[src/rtl/pool_pkg.sv]
// Shared types and helpers for the pooling path.
package pool_pkg;

    typedef enum logic [1:0] {
        OP_AVG = 2'b00,
        OP_MIN = 2'b01,
        OP_MAX = 2'b10,
        OP_SUM = 2'b11
    } op_t;

    // Internal arithmetic is done at a fixed wide width; DATA_W + WIN_LOG2 must fit.
    localparam int unsigned MaxW = 64;
    typedef logic [MaxW-1:0] wide_t;
    typedef logic [$clog2(MaxW)-1:0] wide_idx_t;

    typedef struct packed {
        logic  sat;
        wide_t val;
    } clip_t;

    // Extend the low w bits of d to MaxW bits, replicating bit w-1 when sgn is set.
    function automatic wide_t ext(input wide_t d, input int unsigned w, input bit sgn);
        wide_t     r;
        wide_idx_t msb;
        msb = wide_idx_t'(w - 1);
        for (int i = 0; i < int'(MaxW); i++) begin
            r[i] = (i < int'(w)) ? d[i] : (sgn & d[msb]);
        end
        return r;
    endfunction

    // Clamp a sign-extended wide value into the w-bit range; sat flags a clamp.
    function automatic clip_t sat_clip(input wide_t v, input int unsigned w, input bit sgn);
        logic signed [MaxW-1:0] sv;
        logic signed [MaxW-1:0] hi;
        logic signed [MaxW-1:0] lo;
        clip_t                  c;
        sv = v;
        if (sgn) begin
            hi = (64'sd1 <<< (w - 1)) - 64'sd1;
            lo = -(64'sd1 <<< (w - 1));
        end else begin
            hi = (64'sd1 <<< w) - 64'sd1;
            lo = '0;
        end
        c.sat = 1'b0;
        c.val = v;
        if (sv > hi) begin
            c.val = hi;
            c.sat = 1'b1;
        end else if (sv < lo) begin
            c.val = lo;
            c.sat = 1'b1;
        end
        return c;
    endfunction

endpackage

[src/rtl/pool_out_reg.sv]
// Single-entry result register with valid/ready hold.
module pool_out_reg #(
    parameter int unsigned W = 16
) (
    input  logic         clk,
    input  logic         res,
    input  logic         load_i,
    input  logic [W-1:0] data_i,
    input  logic         sat_i,
    output logic         valid_o,
    input  logic         ready_i,
    output logic [W-1:0] data_o,
    output logic         sat_o
);

    logic         valid_q, valid_d;
    logic [W-1:0] data_q, data_d;
    logic         sat_q, sat_d;

    // A load wins over a drain, so drain+load in one cycle keeps valid high with new data.
    always_comb begin
        valid_d = valid_q;
        data_d  = data_q;
        sat_d   = sat_q;
        if (load_i) begin
            valid_d = 1'b1;
            data_d  = data_i;
            sat_d   = sat_i;
        end else if (ready_i) begin
            valid_d = 1'b0;
        end
    end

    // Register state with synchronous reset.
    always_ff @(posedge clk) begin
        if (res) begin
            valid_q <= 1'b0;
            data_q  <= '0;
            sat_q   <= 1'b0;
        end else begin
            valid_q <= valid_d;
            data_q  <= data_d;
            sat_q   <= sat_d;
        end
    end

    assign valid_o = valid_q;
    assign data_o  = data_q;
    assign sat_o   = sat_q;

endmodule

[src/rtl/pool_reduce_unit.sv]
// Reduces each window of 2**WIN_LOG2 samples to one AVG/MIN/MAX/SUM result.
module pool_reduce_unit
    import pool_pkg::*;
#(
    parameter int unsigned DATA_W   = 16,
    parameter int unsigned WIN_LOG2 = 2,
    parameter bit          SIGNED   = 1'b0
) (
    input  logic              clk,
    input  logic              res,
    input  logic [1:0]        op_type_i,
    input  logic              flush_i,
    input  logic              in_valid_i,
    output logic              in_ready_o,
    input  logic [DATA_W-1:0] in_data_i,
    output logic              out_valid_o,
    input  logic              out_ready_i,
    output logic [DATA_W-1:0] out_data_o,
    output logic              out_sat_o
);

    localparam int unsigned ACC_W = DATA_W + WIN_LOG2;
    localparam logic [WIN_LOG2-1:0] CntLast = '1;
    localparam logic [WIN_LOG2-1:0] CntOne  = WIN_LOG2'(1);

    logic [WIN_LOG2-1:0] cnt_q, cnt_d;
    logic [ACC_W-1:0]    acc_q, acc_d;
    op_t                 op_q, op_d;

    logic  accept, load, res_sat;
    wide_t samp_w, acc_w, comb_w, res_w;
    clip_t clip;
    logic  unused_res;

    // Only the window-closing sample stalls, and only while the result slot is full.
    assign in_ready_o = !(cnt_q == CntLast && out_valid_o && !out_ready_i);
    assign accept     = in_valid_i && in_ready_o && !flush_i;
    assign load       = accept && (cnt_q == CntLast);

    // Combine the running accumulator with the incoming sample and format the result.
    always_comb begin
        samp_w = ext(wide_t'(in_data_i), DATA_W, SIGNED);
        acc_w  = ext(wide_t'(acc_q), ACC_W, SIGNED);
        // Both operands are extended into the wide signed range, so one signed compare
        // serves the unsigned case too.
        case (op_q)
            OP_MIN:  comb_w = ($signed(samp_w) < $signed(acc_w)) ? samp_w : acc_w;
            OP_MAX:  comb_w = ($signed(samp_w) > $signed(acc_w)) ? samp_w : acc_w;
            default: comb_w = acc_w + samp_w;
        endcase
        clip    = sat_clip(comb_w, DATA_W, SIGNED);
        res_sat = 1'b0;
        case (op_q)
            OP_AVG:  res_w = wide_t'($signed(comb_w) >>> WIN_LOG2);
            OP_SUM: begin
                res_w   = clip.val;
                res_sat = clip.sat;
            end
            default: res_w = comb_w;
        endcase
    end

    assign unused_res = ^res_w[MaxW-1:DATA_W];

    // Window counter, accumulator and latched op.
    always_comb begin
        cnt_d = cnt_q;
        acc_d = acc_q;
        op_d  = op_q;
        if (flush_i) begin
            cnt_d = '0;
        end else if (accept) begin
            cnt_d = cnt_q + CntOne;
            if (cnt_q == '0) begin
                acc_d = samp_w[ACC_W-1:0];
                op_d  = op_t'(op_type_i);
            end else begin
                acc_d = comb_w[ACC_W-1:0];
            end
        end
    end

    // Window state registers with synchronous reset.
    always_ff @(posedge clk) begin
        if (res) begin
            cnt_q <= '0;
            acc_q <= '0;
            op_q  <= OP_AVG;
        end else begin
            cnt_q <= cnt_d;
            acc_q <= acc_d;
            op_q  <= op_d;
        end
    end

    pool_out_reg #(
        .W(DATA_W)
    ) u_out_reg (
        .clk     (clk),
        .res     (res),
        .load_i  (load),
        .data_i  (res_w[DATA_W-1:0]),
        .sat_i   (res_sat),
        .valid_o (out_valid_o),
        .ready_i (out_ready_i),
        .data_o  (out_data_o),
        .sat_o   (out_sat_o)
    );

endmodule

[config.mk]
export PLATFORM = asap7
export DESIGN_NAME = pool_reduce_unit
export DESIGN_NICKNAME = d
export VERILOG_FILES = /design/src/rtl/pool_pkg.sv /design/src/rtl/pool_out_reg.sv /design/src/rtl/pool_reduce_unit.sv
export SDC_FILE = /design/constraint.sdc
export NUM_CORES = 1
export LEC_CHECK = 0
export BUFFER_PORTS_ARGS = -buffer_cell BUFx2_ASAP7_75t_R
export CORE_ASPECT_RATIO = 0.75
export CORE_MARGIN = 1
export CORE_UTILIZATION = 50
export CORNER = TC
export DETAILED_ROUTE_END_ITERATION = 10
export GPL_TIMING_DRIVEN = 0
export PLACE_DENSITY_LB_ADDON = 0.2
export SYNTH_ARGS = -nofsm -noshare
export SYNTH_HDL_FRONTEND = slang
export SYNTH_SLANG_ARGS = --single-unit
export TNS_END_PERCENT = 10
[constraint.sdc]
# times in ps, capacitances in fF
create_clock -name clk -period 410 [get_ports clk]
set_clock_uncertainty 10 [all_clocks]
set_input_delay 82 -clock clk [delete_from_list [all_inputs] [get_ports clk]]
set_output_delay 82 -clock clk [all_outputs]
set_load 2 [all_outputs]
==> flow_summary.toml, run 1 <==
[clocking]
h-tree-depth = 2
cts-root-buf = "BUFx4"
cts_tree = "done"
cts_sinks = 40
cts_hold_buf = 0
cts_made_buffers = 5
clock_latency_ps = 58
clk_pin_slew_worst_paths_ps = 28
cts_buffer_depth = 2

[layout]
layout.cells.most_common = "BUFx2"
mostFrequentLayoutCells = "BUFx2 (65), INVx1 (56), DFFHQNx1 (40), OA21x2 (36), OA211x2 (34)"
fill_cells = 693
areaGrowthSynthToFinish_pct = 13.7
utilization_pct = 58.6
multiInputGateArea_sq_um = 45.0
final-seq-area_sq_um = 11.7
antenna_cells = 0
final_area_sq_um = 71.1
drive_above_1_share_pct = 51.4
nets = 611

[setup_path]
worstPathRequired_ps = 446
reg2reg_depth = 11
timing.rr.start = "acc_q[9]$_SDFFE_PP0P_"
endpoint_kind = "flop"
worstSetupStartpointType = "flop"
crit_arrival_ps = 471
timing.rr.end = "u_out_reg.data_o[4]$_SDFFE_PP0P_"
r2r_slack_ps = -25
cp_max_fo = 8
criticalPathCategory = "reg -> reg"

[sta]
fin_ws_ps = -24.8
hold_viol = 0
worst_pin_slew_ps = 80.3
relSlewSlack_pct = 74.9
final-setup-viol-count = 32
period_minus_slack_ps = 435
hold_slack_ps = 41.3
drv_slew = 0
fin_crit_sh_pct = 106
rsz0062_at_grt = "yes"
clock.fmax_mhz = 2300

[global_routing]
grt_start_max_net_pins = 14
grt_overflow = 0
grt_first_pass_wirelength_um = 2530
grt_usage_pct = 11.4
grt_pass1_vias = 4863

[synthesis]
yosys_warnings = 1
synth_area_per_cell_sq_um = 0.121
synth.cell_area_sq_um = 62.5
syn-num-nets = 543
yosysSeqAreaShare_pct = 18.6
yosys_register_bits = 40
synth_cell_type_count = 44
yosys_most_used_dff = "DFFHQNx1"
synth_cells = 519
ys_async_sr_fraction_pct = 0

[drt]
viasPerCell = 8.33
ant_nets = 0
firstDrtPassIters = 4
dr_total_vias = 5482
routed_wl_um = 1650
wl_per_cell_um = 2.51
drc = 0
drtIter0Drc = 262

[hold_path]
holdCritPathClass = "in -> reg"
holdPathStages = 3
min_to = "cnt_q[1]$_SDFFE_PP0P_"
min-delay-start = "flush_i"

[placement]
io_buffers = 35
dpl_cell_area_sq_um = 67.3
dp_hpwl_um = 1230
gp_congestion = 0.593
post-place-ws_ps = -81.8

[die]
die_w_um = 14.9
dieArea_sq_um = 174
core_sq_um = 121
ios = 42
start_util_pct = 51.5
die_height_um = 11.7
num_rows = 35

[pwr]
ir_drop_mv = 2.14
p_leak_uw = 0.0667
powerDensity_nw_per_um2 = 5560

[run_status]
outcome = "finished with violations"
violations = "setup timing"

[run]
maxCapViolCount = 0
==> Yosys cell counts, types with 12 or more instances <==
| cell type | n | area (sq um) |
|---|---|---|
| NOR2x1 | 12 | 1.05 |
| XOR2x2 | 14 | 2.25 |
| AO221x1 | 12 | 1.75 |
| AND3x1 | 12 | 1.05 |
| BUFx2 | 30 | 2.19 |
| AND2x2 | 33 | 2.89 |
| OA211x2 | 34 | 3.97 |
| OR3x1 | 22 | 1.92 |
| OA21x2 | 36 | 3.67 |
| XNOR2x2 | 21 | 3.37 |
| MAJx2 | 12 | 1.57 |
| NAND2x1 | 31 | 2.71 |
| AO32x1 | 15 | 1.75 |
| AO21x1 | 30 | 2.62 |
| DFFHQNx1 | 40 | 11.7 |
| INVx1 | 57 | 2.49 |
| OR2x2 | 14 | 1.22 |
==> power by group <==
group | leakage, uW | internal [uW] | switching, uW
registers | 0.00883 | 119 | 2.45
clock network | 0.00170 | 57.5 | 44.4
logic | 0.0561 | 83.4 | 88.6
==> per-layer routing <==
metal	wire [um]	share of wire [%]	vias up	global-route usage, %
M1	-	-	2015	-
M2	631	38	2927	29.1
M3	731	44	485	21.6
M4	250	15	55	2.86
M5	40	2.4	0	1.78
M6	0	0	0	0
M7	0	0	-	0
==> how the worst max path moves through the flow <==
stage	to	startpoint	slack, ps	cells after the start
finish	u_out_reg.data_o[4]$_SDFFE_PP0P_	acc_q[9]$_SDFFE_PP0P_	-25	11
global route	u_out_reg.data_o[12]$_SDFFE_PP0P_	acc_q[0]$_SDFFE_PP0P_	-31	12
CTS	u_out_reg.data_o[12]$_SDFFE_PP0P_	acc_q[0]$_SDFFE_PP0P_	-20	12
detailed placement	u_out_reg.data_o[3]$_SDFFE_PP0P_	in_data_i[0]	-82	13
global placement	u_out_reg.data_o[3]$_SDFFE_PP0P_	in_data_i[0]	-82	13
floorplan	u_out_reg.data_o[12]$_SDFFE_PP0P_	acc_q[0]$_SDFFE_PP0P_	-18	12
==> cell type report <==
class                   instances  area share (%)
multi-input cells             380            63.3
flip-flops and latches         40            16.4
repair buffers                 61            6.83
plain buffers                  41            5.29
inverters                      58            3.61
well taps                      70            2.87
clock buffers                   7            1.62
clock inverters                 1           0.102
==> stage by stage <==
step           power, uW  TNS (ps)  instances
5_1_grt              405      -651        658
2_1_floorplan        263      -253        519
3_5_place_dp         288     -2022        624
3_3_place_gp         287     -1995        624
6_report             396      -444        658
4_1_cts              393      -290        654
==> cell families after synthesis <==
family	synth area share [%]
AND/OR/NAND/NOR	21.0
XOR/XNOR	9.53
AO/OA/AOI/OAI	38.2
adder cells (fa/ha/maj)	2.84
flip-flops	18.6
buffers and inverters	9.72
==> sequential cells by signal, indices dropped and copies added (netlist names) <==
signal             cells
acc_q                 18
u_out_reg.data_o      16
u_out_reg.valid_o      1
u_out_reg.sat_o        1
op_q                   2
cnt_q                  2
==> critical path, stage by stage (launching register included) <==
cell and delay, ps:
DFFHQNx1 57, BUFx6f 22, XOR2x2 32, AND4x2 43
AND5x1 42, OA31x2 46, OAI21x1 27, BUFx6f 30
AO21x1 21, OA222x2 40, AOI22x1 18, OA211x2 29
==> repair_timing <==
item                                   CTS  global route
gates resized for setup                 10             0
gates cloned                             3             0
endpoints found under the hold margin    0             0
pin swaps                               38            10
setup endpoints to repair               34            35
setup buffers                           19             4
Power figures use the tool's default switching activity.
==> run 2: changes to the inputs <==
SYNTH_HIERARCHICAL = 1   (was default)
SYNTH_MINIMUM_KEEP_SIZE = 0   (was default)
==> run 2 against run 1 <==
The flow still finishes with violations (setup timing). Global-route usage is 0.16 points higher. Critical endpoint is now u_out_reg/data_o[9]$_SDFFE_PP0P_. Maximum frequency decreased by 5.5%. Area after synthesis is 5.3% higher. Via count up 6.0%. Core utilization rose by 1.7 points.
==> flow_summary.toml, run 2 <==
[sta]
fin_crit_sh_pct = 112
relSlewSlack_pct = 72.1
period_minus_slack_ps = 460
worst_pin_slew_ps = 89.2
clock.fmax_mhz = 2170
hold_viol = 0
tns_ps = -711
final-setup-viol-count = 23
drv_slew = 0
fin_ws_ps = -50.1
rsz0062_at_grt = "yes"

[synthesis]
yosysMostFrequentCell = "INVx1"
yosysSeqAreaShare_pct = 17.7
synth_cell_type_count = 42
synth_xor_area_share_pct = 7.09
ys_async_sr_fraction_pct = 0
synth_area_leaders = "DFFHQNx1 (18%), AND2x2 (6.1%), NOR2x1 (5.7%), NAND2x1 (5.4%), OA21x2 (5.4%)"
yosys_warnings = 33
synthTopCellsByCount = "INVx1 (59), AND2x2 (46), NOR2x1 (43)"
syn-num-nets = 595
synth.cell_area_sq_um = 65.8
synth_area_per_cell_sq_um = 0.115
synth_compound_area_share_pct = 33.6
synth_cells = 571
synth_comb_area_leader = "compound AO/OA/AOI/OAI gates"
yosys_most_used_dff = "DFFHQNx1"
synth-adder-area-share_pct = 3.50
yosysTopAreaCell = "DFFHQNx1"
synth.top_cell.area_share_pct = 17.7
yosys_register_bits = 40
synthSimpleGateAreaFrac_pct = 29.2

[placement]
dpl_cell_area_sq_um = 71.3
io_buffers = 38
dp_hpwl_um = 1260
gp_congestion = 0.610
post-place-ws_ps = -120

[global_routing]
grt_first_pass_wirelength_um = 2640
grt_pass1_vias = 5109
grt_overflow = 0
grt_start_max_net_pins = 15
grt_usage_pct = 11.6

[die]
start_util_pct = 51.4
dieArea_sq_um = 182
ios = 42
die_height_um = 11.9
die_w_um = 15.3
num_rows = 36
core_sq_um = 128

[run_status]
outcome = "finished with violations"
violations = "setup timing"

[pwr]
ir_drop_mv = 2.31
p_leak_uw = 0.0751
powerDensity_nw_per_um2 = 5560

[setup_path]
cp_num_buf_inv = 2
crit_arrival_ps = 511
path_cells = "INVx2, AND2x4, FAx1, INVx1, MAJx2, MAJx2, AOI21x1, OR5x1, AND4x1, NOR3x1, OR2x2, OA33x2, AND2x2, OA21x2"
criticalPathCategory = "reg -> reg"
critPathTopFamily = "simple AND/OR/NAND/NOR gates"
cp_slowest_cell = "DFFHQNx1"
cp_max_fo = 7
endpoint_kind = "flop"
worstSetupStartpointType = "flop"
critPathMaxStageDelay_ps = 63
crit_top_cell = "MAJx2"
worstPathRequired_ps = 461

[layout]
nets = 683
final-seq-area_sq_um = 11.7
largest-register = "acc_q"
largest_reg_flops = 18
fill_cells = 734
mostFrequentLayoutCells = "INVx1 (57), BUFx2 (55), AND2x2 (45), BUFx3 (44)"
final_area_sq_um = 77.2
drive_above_1_share_pct = 47.6
multiInputGateArea_sq_um = 48.6
antenna_cells = 0
areaGrowthSynthToFinish_pct = 17.3
layout.cells.most_common = "INVx1"

[clocking]
cts_sinks = 40
cts_hold_buf = 0
cts_made_buffers = 5
cts_buffer_depth = 2
cts_tree = "done"
clock_latency_ps = 61
clk_pin_slew_worst_paths_ps = 27
h-tree-depth = 2
cts-root-buf = "BUFx4"

[drt]
ant_nets = 0
viasPerCell = 7.94
wl_per_cell_um = 2.33
drc = 0
drtIter0Drc = 144
dr_total_vias = 5809
firstDrtPassIters = 4
routed_wl_um = 1710

[run]
maxCapViolCount = 0

[hold_path]
holdCritPathClass = "in -> reg"
run 2: cell types whose count changed in the layout (fill, tap and decap cells not counted), sizes merged, moves of 7 or more:
cell   before  now
NOR2       13   43
AND2       33   46
BUF       109  122
AO32       15    3
NAND2      31   41
OR4         3   11
AND4        4   11
XOR2       16    9
run 2: power by group:
part,leakage (uW),internal (uW),switching (uW)
logic,0.0644,97.2,105
registers,0.00894,120,3.01
clock network,0.00176,58.4,46.4
run 2: kinds of logic (layout without fill, tap and decap cells):
logic type | count (synthesis) | count (layout)
simple gates | 210 | 210
compound gates | 180 | 180
buf+inv | 95 | 184
flops | 40 | 40
xor+xnor | 29 | 29
fa+ha+maj | 17 | 17
run 2: metal layers:
| metal | global-route usage, % | vias to the layer above | routed length (um) |
|---|---|---|---|
| M4 | 2.84 | 42 | 252 |
| M3 | 21.6 | 471 | 756 |
| M6 | 0 | 0 | 0 |
| M5 | 2.04 | 2 | 34 |
| M2 | 29.7 | 3097 | 662 |
| M1 | - | 2197 | - |
| M7 | 0 | - | 0 |
run 2: worst min-delay path: stages:
cell   delay [ps]
BUFx2          19
OR4x1          17
INVx1           6
run 2: area by class of cell:
class	instances	share of cell area (%)
Inverter	61	3.53
Multi-Input combinational cell	436	62.9
Tap cell	72	2.72
Clock buffer	7	1.49
Buffer	33	5.00
Sequential cell	40	15.1
Timing Repair Buffer	82	8.74
Clock inverter	1	0.415
run 2: final timing paths:
kind / start / to / slack (ps) / cells past startpoint
setup / recovery: acc_q[0]$_SDFFE_PP0P_ / u_out_reg/data_o[9]$_SDFFE_PP0P_ / -50 / 14
hold reg to reg: u_out_reg/sat_o$_SDFFE_PP0P_ / u_out_reg/sat_o$_SDFFE_PP0P_ / 61 / 2
hold / removal: flush_i / cnt_q[1]$_SDFFE_PP0P_ / 39 / 3
setup reg to reg: acc_q[0]$_SDFFE_PP0P_ / u_out_reg/data_o[9]$_SDFFE_PP0P_ / -50 / 14
run 2: timing repair:
item / in CTS / in global routing
setup endpoints to repair: 35 / 29
pin swaps: 37 / 10
gates resized for setup: 13 / 3
gates cloned: 1 / 0
setup buffers: 41 / 2
run 2: metrics by stage:
stage	instances	utilization (%)	hold slack, ps	power, uW
2_1_floorplan	571	-	60.3	281
3_3_place_gp	681	55.6	62.0	308
3_5_place_dp	681	55.6	62.0	309
4_1_cts	730	60.1	39.4	425
5_1_grt	732	60.3	40.3	440
6_report	732	60.3	39.2	430
==> run 3: changes to the inputs <==
CELL_PAD_IN_SITES_DETAIL_PLACEMENT = 0   (was default)
CELL_PAD_IN_SITES_GLOBAL_PLACEMENT = 1   (was default)
CORE_UTILIZATION = 48   (was 50)
SYNTH_HIERARCHICAL = default   (was 1)
SYNTH_MINIMUM_KEEP_SIZE = default   (was 0)
clock period = 450 ps   (was 410 ps; I/O delays follow)
==> run 3 against run 2 <==
Critical path type unchanged. Sequential power decreased by 9.8%. Global-route usage decreased by 0.72 points. The flow now finishes without violations. Worst setup slack improved by 58 ps. First-iteration DRC count increased by 0.69%. Clock-buffer cell count unchanged. Clock power decreased by 12%. Critical endpoint is now u_out_reg.data_o[2]$_SDFFE_PP0P_. Final cell count decreased by 12%. Register-to-register slack improved by 58 ps.
==> flow_summary.toml, run 3 (synthesized netlist as in run 1, its figures left out) <==
[run_status]
outcome = "finished, final reports clean"

[hold_path]
holdPathStages = 3
holdCritPathClass = "in -> reg"

[die]
dieArea_sq_um = 180
ios = 42
die_w_um = 15.2
num_rows = 36
die_height_um = 11.9
core_sq_um = 128
start_util_pct = 49.0

[sta]
final-setup-viol-count = 0
drv_slew = 0
clock.fmax_mhz = 2260
hold_viol = 0
period_minus_slack_ps = 442
rsz0062_at_grt = "no"
relSlewSlack_pct = 73.6
fin_crit_sh_pct = 98.1
tns_ps = 0
worst_pin_slew_ps = 84.4

[layout]
layout.cells.most_common = "BUFx2"
largest_reg_flops = 18
areaGrowthSynthToFinish_pct = 11.1
nets = 594
mostFrequentLayoutCells = "BUFx2 (65), INVx1 (56), DFFHQNx1 (39), OA21x2 (36), OA211x2 (34)"
fill_cells = 700
layoutNonFillerInstCount = 643
drive_above_1_share_pct = 49.9
utilization_pct = 54.5
antenna_cells = 0
largest-register = "acc_q"

[setup_path]
critPathMaxStageDelay_ps = 70
endpoint_kind = "flop"
cp_slowest_cell = "DFFHQNx1"
criticalPathCategory = "reg -> reg"
worstSetupStartpointType = "flop"
path_cells = "AND2x2, MAJx2, AO32x1, AO32x1, BUFx2, BUFx2, OR3x1, OA211x2, AOI221x1, AOI22x1, OA211x2"
reg2reg_depth = 11
cp_max_fo = 10
worstPathRequired_ps = 495
crit_arrival_ps = 486

[clocking]
cts-root-buf = "BUFx4"
cts_sinks = 40
cts_hold_buf = 0
cts_made_buffers = 5
h-tree-depth = 2
clk_pin_slew_worst_paths_ps = 28
clock_latency_ps = 59
cts_buffer_depth = 2
cts_tree = "done"

[global_routing]
top_usage_layer = "M2"
grt_usage_pct = 10.9
grt_use_m2_pct = 29.4
grt_overflow = 0
grt_pass1_vias = 4542
global_route.usage.m3_pct = 19.4
grt_start_max_net_pins = 14
use_m4_pct = 2.46
grt_first_pass_wirelength_um = 2420

[pwr]
ir_drop_mv = 1.91
p_leak_uw = 0.0634
powerDensity_nw_per_um2 = 5100

[run]
maxCapViolCount = 0

[drt]
routed_wl_um = 1620
drc = 0
dr_total_vias = 5277
wl_per_cell_um = 2.52
viasPerCell = 8.21
drtIter0Drc = 145
firstDrtPassIters = 4
ant_nets = 0

[placement]
dp_hpwl_um = 1240
io_buffers = 35
dp.cells = 626
gp_congestion = 0.592
-- run 3: repair_timing --
action | CTS | global route
resized for setup | 3 | 4
endpoints found under the hold margin | 0 | 0
setup buffers | 4 | 5
pin swaps | 2 | 9
setup endpoints to repair | 13 | 16
-- run 3: layout make-up --
class | count | area (sq um) | area share (%)
multi-input cells | 380 | 45.0 | 64.8
flip-flops and latches | 40 | 11.7 | 16.8
plain buffers | 41 | 3.59 | 5.16
repair buffers | 44 | 3.34 | 4.80
inverters | 58 | 2.57 | 3.69
well taps | 72 | 2.10 | 3.02
clock buffers | 7 | 1.15 | 1.66
clock inverters | 1 | 0.0729 | 0.105
-- run 3: critical path, delay by kind of cell (launching register included) --
family,cells,cell delay (ps)
compound gates,6,195
flops,1,70
buf+inv,2,66
simple gates,2,66
fa+ha+maj,1,28
-- run 3: power breakdown --
| part | internal (uW) | switching (uW) | total [uW] |
|---|---|---|---|
| Clock | 52.4 | 40.3 | 92.7 |
| Combinational | 71.8 | 78.9 | 151 |
| Sequential | 109 | 2.51 | 111 |
| Total | 233 | 122 | 355 |
-- run 3: path summary, 6_finish.rpt --
check	start	to	slack, ps
setup / recovery	acc_q[10]$_SDFFE_PP0P_	u_out_reg.data_o[2]$_SDFFE_PP0P_	8
hold / removal	flush_i	cnt_q[1]$_SDFFE_PP0P_	49
setup reg to reg	acc_q[10]$_SDFFE_PP0P_	u_out_reg.data_o[2]$_SDFFE_PP0P_	8
hold reg to reg	u_out_reg.data_o[1]$_SDFFE_PP0P_	u_out_reg.data_o[1]$_SDFFE_PP0P_	52
-- run 3: per-stage QoR --
step	worst slack [ps]	power, uW	hold slack, ps	area, sq um
2_1_floorplan	13.9	239	49.0	62.5
3_5_place_dp	-63.2	262	51.8	67.2
4_1_cts	1.38	352	48.3	69.0
3_3_place_gp	-62.8	261	52.0	67.2
6_report	8.38	355	49.1	69.5
5_1_grt	0.153	364	48.5	69.5
-- run 3: metal layers --
layer  up-vias  wire (um)
M1        1981          -
M6           0          0
M4          32        178
M2        2897        710
M5           0         24
M7           -          0
M3         367        708
